==> src/rtl/conv_layer_sequencer.sv <==
`default_nettype none
// ============================================================================
// Module   : conv_layer_sequencer
// Purpose  : Accepts a layer descriptor, programs the conv core config
//            registers once, then runs one start/done handshake per tile.
//            Optional watchdog per tile: define CONV_SEQ_WDOG_EN.
// Revision : 1.0 - initial release
// ============================================================================
module conv_layer_sequencer #(
    parameter logic [5:0] CFG_BASE    = 6'h10,
    parameter int         TILE_W      = 16,
    parameter int         WDOG_CYCLES = 65535
) (
    input  logic              clk,
    input  logic              rst_b,
    input  logic              desc_valid,
    output logic              desc_ready,
    input  logic [15:0]       desc_ifm_h,
    input  logic [15:0]       desc_ifm_w,
    input  logic [15:0]       desc_ofm_c,
    input  logic [7:0]        desc_ksize,
    input  logic [7:0]        desc_stride,
    input  logic [TILE_W-1:0] desc_tiles,
    input  logic              abort,
    output logic              cfg_wr_en,
    output logic [5:0]        cfg_addr,
    output logic [63:0]       cfg_wdata,
    output logic              core_start,
    input  logic              core_done,
    output logic [TILE_W-1:0] tile_idx,
    output logic              seq_busy,
    output logic              layer_done,
    output logic              aborted,
    output logic              err_timeout
);

    typedef enum logic [2:0] {
        S_IDLE  = 3'd0,
        S_CFG   = 3'd1,
        S_START = 3'd2,
        S_WAIT  = 3'd3,
        S_DONE  = 3'd4
    } state_t;

    state_t            r_state;
    logic [2:0]        r_cfg_idx;
    logic [15:0]       r_ifm_h;
    logic [15:0]       r_ifm_w;
    logic [15:0]       r_ofm_c;
    logic [7:0]        r_ksize;
    logic [7:0]        r_stride;
    logic [TILE_W-1:0] r_tiles;
    logic [TILE_W-1:0] r_tile_idx;
    logic              r_cfg_wr_en;
    logic [5:0]        r_cfg_addr;
    logic [63:0]       r_cfg_wdata;
    logic              r_core_start;
    logic              r_seq_busy;
    logic              r_layer_done;
    logic              r_aborted;

    logic [2:0]        w_cfg_next_idx;
    logic [63:0]       w_cfg_next_data;
    logic              w_last_tile;

`ifdef CONV_SEQ_WDOG_EN
    localparam int                WDOG_W      = $clog2(WDOG_CYCLES + 1);
    localparam logic [WDOG_W-1:0] C_WDOG_LAST = WDOG_W'(WDOG_CYCLES - 1);

    logic [WDOG_W-1:0] r_wdog_cnt;
    logic              r_err_timeout;

    assign err_timeout = r_err_timeout;
`else
    assign err_timeout = 1'b0;
`endif

    assign desc_ready = (r_state == S_IDLE);
    assign cfg_wr_en  = r_cfg_wr_en;
    assign cfg_addr   = r_cfg_addr;
    assign cfg_wdata  = r_cfg_wdata;
    assign core_start = r_core_start;
    assign tile_idx   = r_tile_idx;
    assign seq_busy   = r_seq_busy;
    assign layer_done = r_layer_done;
    assign aborted    = r_aborted;

    assign w_last_tile = (r_tile_idx == (r_tiles - TILE_W'(1)));

    // Register 0 is written straight from the descriptor on accept; the
    // remaining four come from the latched copy.
    always_comb begin
        w_cfg_next_idx  = r_cfg_idx + 3'd1;
        w_cfg_next_data = 64'd0;
        case (w_cfg_next_idx)
            3'd1:    w_cfg_next_data = {48'd0, r_ifm_w};
            3'd2:    w_cfg_next_data = {48'd0, r_ofm_c};
            3'd3:    w_cfg_next_data = {56'd0, r_ksize};
            3'd4:    w_cfg_next_data = {56'd0, r_stride};
            default: w_cfg_next_data = {48'd0, r_ifm_h};
        endcase
    end

    always_ff @(posedge clk or negedge rst_b) begin
        if (!rst_b) begin
            r_state       <= S_IDLE;
            r_cfg_idx     <= 3'd0;
            r_ifm_h       <= 16'd0;
            r_ifm_w       <= 16'd0;
            r_ofm_c       <= 16'd0;
            r_ksize       <= 8'd0;
            r_stride      <= 8'd0;
            r_tiles       <= '0;
            r_tile_idx    <= '0;
            r_cfg_wr_en   <= 1'b0;
            r_cfg_addr    <= 6'd0;
            r_cfg_wdata   <= 64'd0;
            r_core_start  <= 1'b0;
            r_seq_busy    <= 1'b0;
            r_layer_done  <= 1'b0;
            r_aborted     <= 1'b0;
`ifdef CONV_SEQ_WDOG_EN
            r_wdog_cnt    <= '0;
            r_err_timeout <= 1'b0;
`endif
        end else begin
            r_cfg_wr_en  <= 1'b0;
            r_core_start <= 1'b0;
            r_layer_done <= 1'b0;
            r_aborted    <= 1'b0;

            // Abort outranks every other event, including a same-cycle done.
            if ((r_state != S_IDLE) && abort) begin
                r_state    <= S_IDLE;
                r_seq_busy <= 1'b0;
                r_aborted  <= 1'b1;
            end else begin
                case (r_state)
                    S_IDLE: begin
                        if (desc_valid) begin
                            r_ifm_h       <= desc_ifm_h;
                            r_ifm_w       <= desc_ifm_w;
                            r_ofm_c       <= desc_ofm_c;
                            r_ksize       <= desc_ksize;
                            r_stride      <= desc_stride;
                            r_tiles       <= (desc_tiles == '0) ? TILE_W'(1) : desc_tiles;
                            r_tile_idx    <= '0;
                            r_cfg_idx     <= 3'd0;
                            r_cfg_wr_en   <= 1'b1;
                            r_cfg_addr    <= CFG_BASE;
                            r_cfg_wdata   <= {48'd0, desc_ifm_h};
                            r_seq_busy    <= 1'b1;
                            r_state       <= S_CFG;
`ifdef CONV_SEQ_WDOG_EN
                            r_err_timeout <= 1'b0;
`endif
                        end
                    end
                    S_CFG: begin
                        if (r_cfg_idx == 3'd4) begin
                            r_core_start <= 1'b1;
                            r_state      <= S_START;
                        end else begin
                            r_cfg_idx   <= w_cfg_next_idx;
                            r_cfg_wr_en <= 1'b1;
                            r_cfg_addr  <= CFG_BASE + {3'd0, w_cfg_next_idx};
                            r_cfg_wdata <= w_cfg_next_data;
                        end
                    end
                    S_START: begin
                        r_state <= S_WAIT;
`ifdef CONV_SEQ_WDOG_EN
                        r_wdog_cnt <= '0;
`endif
                    end
                    S_WAIT: begin
                        if (core_done) begin
                            if (w_last_tile) begin
                                r_layer_done <= 1'b1;
                                r_state      <= S_DONE;
                            end else begin
                                r_tile_idx   <= r_tile_idx + TILE_W'(1);
                                r_core_start <= 1'b1;
                                r_state      <= S_START;
                            end
                        end
`ifdef CONV_SEQ_WDOG_EN
                        else if (r_wdog_cnt == C_WDOG_LAST) begin
                            r_err_timeout <= 1'b1;
                            r_aborted     <= 1'b1;
                            r_seq_busy    <= 1'b0;
                            r_state       <= S_IDLE;
                        end else begin
                            r_wdog_cnt <= r_wdog_cnt + WDOG_W'(1);
                        end
`endif
                    end
                    S_DONE: begin
                        r_seq_busy <= 1'b0;
                        r_state    <= S_IDLE;
                    end
                    default: begin
                        r_seq_busy <= 1'b0;
                        r_state    <= S_IDLE;
                    end
                endcase
            end
        end
    end

endmodule
`default_nettype wire

==> config.mk <==
export PLATFORM = asap7
export DESIGN_NAME = conv_layer_sequencer
export DESIGN_NICKNAME = d
export VERILOG_FILES = /design/src/rtl/conv_layer_sequencer.sv
export SDC_FILE = /design/constraint.sdc
export NUM_CORES = 1
export LEC_CHECK = 0
export BUFFER_PORTS_ARGS = -buffer_cell BUFx2_ASAP7_75t_R
export CAP_MARGIN = 5
export CELL_PAD_IN_SITES_DETAIL_PLACEMENT = 1
export CELL_PAD_IN_SITES_GLOBAL_PLACEMENT = 1
export CORE_UTILIZATION = 40
export CORNER = TC
export CTS_CLUSTER_DIAMETER = 50
export CTS_CLUSTER_SIZE = 10
export DETAILED_ROUTE_END_ITERATION = 12
export PLACE_DENSITY_LB_ADDON = 0.2
export SLEW_MARGIN = 40
export SYNTH_ARGS = -nofsm -noshare
export SYNTH_HDL_FRONTEND = slang
export SYNTH_SLANG_ARGS = --single-unit
export TNS_END_PERCENT = 1
==> constraint.sdc <==
# times in ps, capacitances in fF
create_clock -name clk -period 1255 [get_ports clk]
set_clock_uncertainty 20 [all_clocks]
set_input_delay 125.5 -clock clk [delete_from_list [all_inputs] [get_ports clk]]
set_output_delay 125.5 -clock clk [all_outputs]
set_load 5 [all_outputs]
==> results.yml, run 1 <==
synth:
  ys_ff_latch: 124
  synth_top_area_cell: "DFFASRHQNx1"
  synth.top_cell.area_share_pct: 45.7
  synth_warnings: 1
  syn_inst: 744
  yosysUniqueCellTypes: 37
  synth-seq-area-share_pct: 45.7
  synth_area_leaders: "DFFASRHQNx1 46%, AO21x1 12%, NOR2x1 7.6%"
  syn-cell-area_sq_um: 103
  syn_area_per_cell_sq_um: 0.138
placement:
  place_hpwl_um: 1820
  place_area_sq_um: 117
  port_buffers: 126
  gp_congestion: 0.586
finish:
  antennaDiodeCount: 0
  final_cell_mix: "136 x AO21x1, 125 x BUFx2, 124 x DFFASRHQNx1, 124 x TIEHIx1, 89 x NOR2x1"
  syn2layout_area_growth_pct: 21.2
  design_area_sq_um: 125
  drive_above_1_share_pct: 26.6
  layout.nets: 1071
  fillers: 1796
  final_common_cell: "AO21x1"
die:
  design.core.area_sq_um: 255
  start_util_pct: 40.4
  rows: 59
  die-area_sq_um: 325
  ios: 178
  die_w_um: 18.0
  die_h_um: 18.0
drt:
  wirelength_um: 2450
  drtIter0Drc: 196
  wl_m2_um: 982
  vias: 7461
  ant_nets: 0
  vias_per_cell: 6.69
  drcViolationCount: 0
  routed-wl-m4_um: 234
  dr.pass1.iters: 4
  wl_m3_um: 1140
  wl_per_cell_um: 2.19
setup_path:
  r2r_cells: 8
  cpPeakStageDelay_ps: 83
  worstPathArrival_ps: 558
  cp_slowest_cell: "DFFASRHQNx1"
  crit_top_cell: "INVx1"
  worstPathRequired_ps: 1310
  cp-start-kind: "flop"
  r2r_setup_slack_ps: 752
  crit_end: "cfg_wdata[3]"
  cp-end-kind: "flop"
  r2r-start: "r_state[2]"
  cp_max_fo: 18
  startpoint: "r_state[2]"
  r2r-end: "cfg_wdata[3]"
  crit_chain: "NAND3x1 > INVx1 > NAND2x1 > BUFx4f > AND2x2 > INVx1 > OA211x2 > AO21x1"
  critPathKind: "reg -> reg"
timing:
  max-slew-margin-rel_pct: 59.8
  rsz0062_at_grt: "false"
  final_hold_viol_count: 0
  layout_min_cycle_time_ps: 503
  fmax_mhz: 1990
  setup_violations: 0
  finalCritPeriodShare_pct: 40.1
  fin_tns_setup_ps: 0
  worst_slew_pin_slew_ps: 129
  slew_viol_final: 0
global_routing:
  grt_pass1_wl_um: 3710
  grt_max_degree: 94
  grt_pass1_vias: 7173
  grt.total_usage_pct: 8.97
  grt.overflow.total: 0
cts:
  hold_buffers: 0
  cts-buffers-inserted: 17
  cts_root_buffer: "BUFx4"
  cts.path.max_buffers: 2
  cts_max_level: 4
  cts-resized-gates: 0
  cts_setup_buffers: 0
  cts.sinks: 124
  tritoncts: "built"
  clk_latency_ps: 88
  clkTransAtPathRegs_ps: 16
min_path:
  hold_path_class: "in -> async"
run_status:
  status: "completed"
power_and_ir_drop:
  p_leak_uw: 0.0831
  p_per_area_mw_per_mm2: 5470
  irDropWorstVdd_mv: 1.67
job:
  cap_viol_max_count: 0
[registers in the layout, summed over array words and instances, names as in the netlist, 2 cells and up]
| register | flops |
|---|---|
| r_tiles | 16 |
| r_state | 3 |
| r_ksize | 8 |
| r_cfg_idx | 2 |
| cfg_wdata | 16 |
| r_ifm_w | 16 |
| r_ofm_c | 16 |
| r_ifm_h | 16 |
| cfg_addr | 2 |
| tile_idx | 16 |
| r_stride | 8 |
[logic make-up after synthesis]
kind of cell,Yosys count,share of synthesized area [%]
xor gates and xnor gates,23,3.58
buffers and inverters,165,10.0
DFF,124,45.7
AOI/OAI and AO/OA,208,20.5
other,2,0.0850
and+or+nand+nor,222,20.1
[cells in the mapped netlist, drive strengths merged]
cell       instances
AND2              13
AND3              47
AND4              11
AND5               5
AO21             136
AO22               3
AO221              4
AO32               1
AOI21              7
AOI211             1
BUF               93
DFFASRHQN        124
INV               72
NAND2             20
NAND3              2
NOR2              89
NOR3               2
OA21              11
OA211             20
OA222              9
OAI21              9
OAI22              7
OR2                7
OR3               15
OR4                7
OR5                4
TIEHI              1
TIELO              1
XNOR2             15
XOR2               8
[metrics by stage]
| step | setup WS (ps) | utilization (%) | cells | total power (uW) | hold slack, ps |
|---|---|---|---|---|---|
| 2_1_floorplan | 841 | - | 917 | 501 | 33.9 |
| 3_3_place_gp | 731 | 45.7 | 1071 | 540 | 43.1 |
| 3_5_place_dp | 761 | 45.9 | 1075 | 545 | 38.9 |
| 4_1_cts | 755 | 48.0 | 1106 | 672 | 31.6 |
| 5_1_grt | 729 | 49.0 | 1116 | 707 | 30.0 |
| 6_report | 752 | 49.0 | 1116 | 683 | 30.6 |
[report_power, final]
| group | total (uW) | switching, uW | leakage [uW] | internal (uW) |
|---|---|---|---|---|
| registers | 223 | 44.3 | 0.0206 | 178 |
| clock network | 127 | 53.4 | 0.00740 | 73.2 |
| logic | 333 | 174 | 0.0550 | 159 |
| total | 683 | 272 | 0.0831 | 411 |
[area by class of cell]
cell class                 instances  area, sq um  share of cell area, %
clock buffer                      21         4.18                   3.35
inverter                          72         3.15                   2.52
timing repair buffer             143         12.7                   10.2
multi-input combinational        453         45.5                   36.5
sequential                       124         47.0                   37.7
clock inverter                    10         1.15                  0.923
tap                              118         3.44                   2.76
tie                              175         7.65                   6.13
[worst min path at each step]
stage	slack [ps]	endpoint	start
floorplan	34	cfg_addr[4]	cfg_addr[4]
global placement	43	cfg_addr[4]	cfg_addr[4]
detailed placement	39	cfg_addr[4]	cfg_addr[4]
CTS	32	cfg_wdata[9]	rst_b
global route	30	cfg_wdata[9]	rst_b
finish	31	cfg_wdata[9]	rst_b
[routing by layer]
| metal | global-route usage [%] | part of all wire (%) | vias up |
|---|---|---|---|
| M3 | 16.9 | 46 | 451 |
| M4 | 3.08 | 9.6 | 112 |
| M7 | 0 | 0 | - |
| M1 | - | - | 2788 |
| M2 | 21.6 | 40 | 4110 |
| M5 | 2.74 | 3.9 | 0 |
| M6 | 0 | 0 | 0 |
[critical path, delay by kind of cell (launching register included)]
kind	cells	cell delay, ps
flops	1	83
compound gates	2	87
buf+inv	3	152
simple gates	3	147
Note: power is estimated with default switching activity, not from simulation.
==> run 2, diff against run 1 <==
- ABC_AREA: not set -> 1
- clock period: 1255 -> 500 ps (I/O delays scaled with it)
==> run 2 against run 1 <==
  * Clock power is 150% higher
  * Combinational power grew to 2.6 times the previous value
  * Hold slack worse by 27 ps
  * Synthesized cell count is 4.8% higher
  * Clock-buffer cell count is 1 higher
  * Sequential power is 140% higher
  * Final area is 14% higher
  * Synthesized area is 2.9% higher
  * Largest cell class is now multi-input gates
  * Highest routed layer unchanged
==> results.yml, run 2 <==
run_status:
  status: "completed"
drt:
  drcViolationCount: 0
  vias_per_cell: 6.30
  drtIter0Drc: 150
  wirelength_um: 2720
  dr.pass1.iters: 4
  vias: 8564
  ant_nets: 0
  wl_per_cell_um: 2.00
finish:
  fillers: 1997
  finalNonFillerCells: 1360
  syn2layout_area_growth_pct: 34.1
  final_cell_mix: "334 x BUFx2, 124 x DFFASRHQNx1, 124 x TIEHIx1"
  multiInputGateArea_sq_um: 47.5
  antennaDiodeCount: 0
  drive_above_1_share_pct: 36.7
  regArea_sq_um: 47.0
  layout.nets: 1314
  final_common_cell: "BUFx2"
setup_path:
  worstPathArrival_ps: 504
  critPathKind: "reg -> reg"
  r2r_setup_slack_ps: 35
  worstPathRequired_ps: 539
  cp_max_fo: 32
  cp-end-kind: "flop"
  cp-start-kind: "flop"
synth:
  syn_inst: 780
  synth-seq-area-share_pct: 44.4
  synth_top_area_cell: "DFFASRHQNx1"
  syn-cell-area_sq_um: 106
  synth_common_cells: "124 x DFFASRHQNx1, 93 x INVx1, 88 x AO21x1, 88 x BUFx2, 88 x NOR2x1"
  ys_async_sr_fraction_pct: 100
  synth_ff_type: "DFFASRHQNx1"
  ys_ff_latch: 124
  synth.most_common_cell: "DFFASRHQNx1"
  syn_area_per_cell_sq_um: 0.136
  yosysUniqueCellTypes: 36
  synth_area_leaders: "DFFASRHQNx1 44%, AO21x1 7.3%, NOR2x1 7.3%"
  synth.top_cell.area_share_pct: 44.4
  synth_warnings: 1
cts:
  clkTransAtPathRegs_ps: 15
  tritoncts: "built"
  cts_max_level: 4
  cts-resized-gates: 0
  cts-buffers-inserted: 17
  cts.path.max_buffers: 2
  cts.sinks: 124
  clk_latency_ps: 84
  cts_root_buffer: "BUFx4"
timing:
  layout_min_cycle_time_ps: 465
  fmax_mhz: 2150
  setup_violations: 0
  fin_tns_setup_ps: 0
  layout_setup_ws_ps: 35.1
  slew_viol_final: 0
  hold_ws_ps: 3.78
  max-slew-margin-rel_pct: 52.2
  final_hold_viol_count: 0
  worst_slew_pin_slew_ps: 153
  rsz0062_at_grt: "false"
  finalCritPeriodShare_pct: 93.0
placement:
  port_buffers: 126
  dp.cells: 1117
  place_hpwl_um: 1780
  pre_cts_slack_ps: 45.3
  gp_congestion: 0.563
die:
  die_h_um: 18.3
  die_w_um: 18.3
  ios: 178
  start_util_pct: 41.1
  die-area_sq_um: 334
  design.core.area_sq_um: 258
  rows: 59
global_routing:
  grt_pass1_wl_um: 4270
  grt_pass1_vias: 8456
  grt_max_degree: 56
  grt.overflow.total: 0
  grt.total_usage_pct: 9.86
power_and_ir_drop:
  p_per_area_mw_per_mm2: 12100
  p_leak_uw: 0.0965
  irDropWorstVdd_mv: 3.89
min_path:
  hold_path_class: "in -> reg"
job:
  cap_viol_max_count: 0
-- run 2: worst paths after layout --
kind                                from           to  depth (start not counted)
setup / recovery              r_tiles[1]  tile_idx[5]                         14
hold / removal             desc_ofm_c[7]   r_ofm_c[7]                          4
setup reg to reg              r_tiles[1]  tile_idx[5]                         14
hold reg to reg              cfg_addr[4]  cfg_addr[4]                          1
max in group asynchronous          rst_b  r_ifm_w[10]                          7
min in group asynchronous          rst_b   r_ifm_w[2]                          5
-- run 2: area by class of cell --
cell class,count,area share [%]
Timing Repair Buffer,351,18.9
Tie cell,175,5.39
Clock buffer,22,2.98
Multi-Input combinational cell,464,33.4
Tap cell,118,2.42
Inverter,96,2.99
Sequential cell,124,33.1
Clock inverter,10,0.811
-- run 2: layer usage --
| metal | share of wire (%) | vias up | global-route usage [%] | wire (um) |
|---|---|---|---|---|
| M6 | 0 | 0 | 0 | 0 |
| M7 | 0 | - | 0 | 0 |
| M2 | 38 | 4778 | 21.6 | 1050 |
| M1 | - | 3243 | - | - |
| M3 | 51 | 430 | 21.0 | 1400 |
| M5 | 3.4 | 0 | 3.05 | 93 |
| M4 | 6.6 | 113 | 2.32 | 179 |
-- run 2: stage by stage --
step	instance area [sq um]	total power [uW]	utilization [%]
after floorplan	114	1220	-
after global placement	120	1320	46.6
after detailed placement	121	1340	46.8
after CTS	140	1710	54.4
after global routing	142	1780	55.0
final	142	1720	55.0
-- run 2: cells by family after synthesis --
family	after synthesis	share of synthesized area, %
and+or+nand+nor	235	20.9
AOI/OAI and AO/OA	211	21.2
buffers and inverters	190	10.7
DFF	124	44.4
xor gates and xnor gates	18	2.73
other	2	0.0826
-- run 2: timing repair --
| item | in CTS | in global routing |
|---|---|---|
| hold buffers | 196 | 13 |
| setup buffers | 0 | 0 |
| hold endpoints to repair | 154 | 15 |
-- run 2: critical path: stages (launching register included) --
cell	delay, ps
DFFASRHQNx1	91
NAND2x2	41
NOR2x2	36
NAND2x2	29
NOR2x2	18
NAND2x1	21
NOR2x1	15
NOR2x1	13
NAND2x1	10
NOR2x1	15
NAND3x1	19
OAI21x1	19
BUFx6f	38
NAND2x1	21
OAI21x1	12
-- run 2: power by group --
group / switching, uW / internal (uW) / leakage (uW)
sequential: 93.4 / 448 / 0.0207
combinational: 484 / 373 / 0.0684
clock: 133 / 184 / 0.00740
total: 711 / 1000 / 0.0965
==> run 3, diff against run 2 <==
- RECOVER_POWER: not set -> 25
==> run 3 against run 2 <==
  * Sequential share of layout area up 0.085 points
  * Sequential power about the same
  * Cell count is the same
  * Die area unchanged
  * Core utilization shrank 0.14 points
  * Fmax grew 0.13%
  * Power down 0.12%
  * Global-route usage is the same
  * Worst setup slack better by 0.60 ps
  * Critical endpoint unchanged
==> results.yml, run 3 (synthesized netlist as in run 2, its figures left out) <==
placement:
  place_area_sq_um: 121
  place_hpwl_um: 1780
  port_buffers: 126
  gp_congestion: 0.563
power_and_ir_drop:
  p_leak_uw: 0.0958
  p_per_area_mw_per_mm2: 12100
  irDropWorstVdd_mv: 3.90
cts:
  cts_setup_buffers: 0
  clkTransAtPathRegs_ps: 15
  cts.path.max_buffers: 2
  cts_max_level: 4
  cts-buffers-inserted: 17
  clk_latency_ps: 85
  cts.sinks: 124
  tritoncts: "built"
  cts_root_buffer: "BUFx4"
setup_path:
  worstPathRequired_ps: 539
  cp_slowest_cell: "DFFASRHQNx1"
  cpPeakStageDelay_ps: 91
  cp.buffers_inverters: 1
  crit_chain: "NAND2x2 > NOR2x2 > NAND2x2 > NOR2x2 > NAND2x1 > NOR2x1 > NOR2x1 > NAND2x1 > NOR2x1 > NAND3x1 > OAI21x1 > BUFx6f > NAND2x1 > OAI21x1"
  cp-start-kind: "flop"
  cp_max_fo: 32
  cp-end-kind: "flop"
  critPathKind: "reg -> reg"
  worstPathArrival_ps: 503
  cpLargestDelayFamily: "simple AND/OR/NAND/NOR gates"
finish:
  final_cell_mix: "339 x BUFx2, 124 x DFFASRHQNx1, 124 x TIEHIx1"
  design_area_sq_um: 142
  antennaDiodeCount: 0
  multiInputGateArea_sq_um: 47.5
  drive_above_1_share_pct: 36.7
  fillers: 1995
  regArea_sq_um: 47.0
  syn2layout_area_growth_pct: 33.7
  final_common_cell: "BUFx2"
  layout.nets: 1314
timing:
  fin_tns_setup_ps: 0
  rsz0062_at_grt: "false"
  fmax_mhz: 2150
  worst_slew_pin_slew_ps: 195
  finalCritPeriodShare_pct: 92.9
  max-slew-margin-rel_pct: 39.0
  slew_viol_final: 0
  final_hold_viol_count: 0
  setup_violations: 0
  layout_min_cycle_time_ps: 464
drt:
  wl_per_cell_um: 2.00
  vias: 8527
  wirelength_um: 2720
  vias_per_cell: 6.27
  drtIter0Drc: 151
  dr.pass1.iters: 4
  ant_nets: 0
  drcViolationCount: 0
die:
  die-area_sq_um: 334
  die_w_um: 18.3
  design.core.area_sq_um: 258
  start_util_pct: 41.1
  die_h_um: 18.3
  rows: 59
  ios: 178
run_status:
  status: "completed"
global_routing:
  grt.total_usage_pct: 9.86
  grt_pass1_wl_um: 4270
  grt_pass1_vias: 8456
  grt.overflow.total: 0
  grt_max_degree: 56
job:
  cap_viol_max_count: 0
min_path:
  hold_path_class: "in -> reg"
[run 3: changes by cell type in the layout (fill, tap and decap cells not counted)]
cell     before  now
BUFx6f        2    1
BUFx2       334  339
BUFx3        12    9
BUFx16f       3    2
[run 3: worst paths after layout]
check                              start  cells after the start  slack (ps)          end
min                        desc_ofm_c[7]                      4           4   r_ofm_c[7]
max in group asynchronous          rst_b                      7         304  r_ifm_w[10]
min in group asynchronous          rst_b                      5           7   r_ifm_w[2]
min reg2reg                  cfg_addr[4]                      1          36  cfg_addr[4]
max reg2reg                   r_tiles[1]                     14          36  tile_idx[5]
max                           r_tiles[1]                     14          36  tile_idx[5]
[run 3: worst min-delay path, stage by stage]
cell and delay [ps]:
BUFx2 15, BUFx2 17, BUFx2 18, AO21x1 20
[run 3: where the power goes]
part,total (uW),switching [uW],leakage [uW],internal (uW)
combinational,855,483,0.0678,372
sequential,541,93.4,0.0207,448
clock,317,133,0.00740,184
[run 3: final cells by class]
type | count | area share, %
clock buffer | 22 | 2.98
clock inverter | 10 | 0.813
inverter | 96 | 2.99
multi-input combinational | 464 | 33.5
sequential | 124 | 33.2
tap | 118 | 2.43
tie | 175 | 5.40
timing repair buffer | 351 | 18.7
[run 3: timing repair]
| action | CTS | global route |
|---|---|---|
| hold endpoints to repair | 154 | 15 |
| resized for setup | 0 | 0 |
| hold buffers | 196 | 13 |
| endpoints found under the setup margin | 0 | 0 |
[run 3: metal layers]
layer	global-route usage (%)	vias to the layer above	wire (um)
M1	-	3243	-
M6	0	0	0
M4	2.32	112	179
M7	0	-	0
M5	3.05	0	93
M2	21.6	4748	1050
M3	21.0	424	1400
[run 3: per-stage QoR]
| stage | power, uW | worst slack [ps] | instances | utilization [%] | hold WS (ps) |
|---|---|---|---|---|---|
| 6_report | 1710 | 35.7 | 1360 | 54.9 | 3.57 |
| 5_1_grt | 1780 | 18.7 | 1360 | 54.9 | 0.0922 |
| 4_1_cts | 1710 | 43.4 | 1345 | 54.4 | 0.105 |
| 3_5_place_dp | 1340 | 45.3 | 1117 | 46.8 | 36.3 |
| 3_3_place_gp | 1320 | 55.2 | 1115 | 46.6 | 36.0 |
| 2_1_floorplan | 1220 | 91.9 | 953 | - | 8.84 |
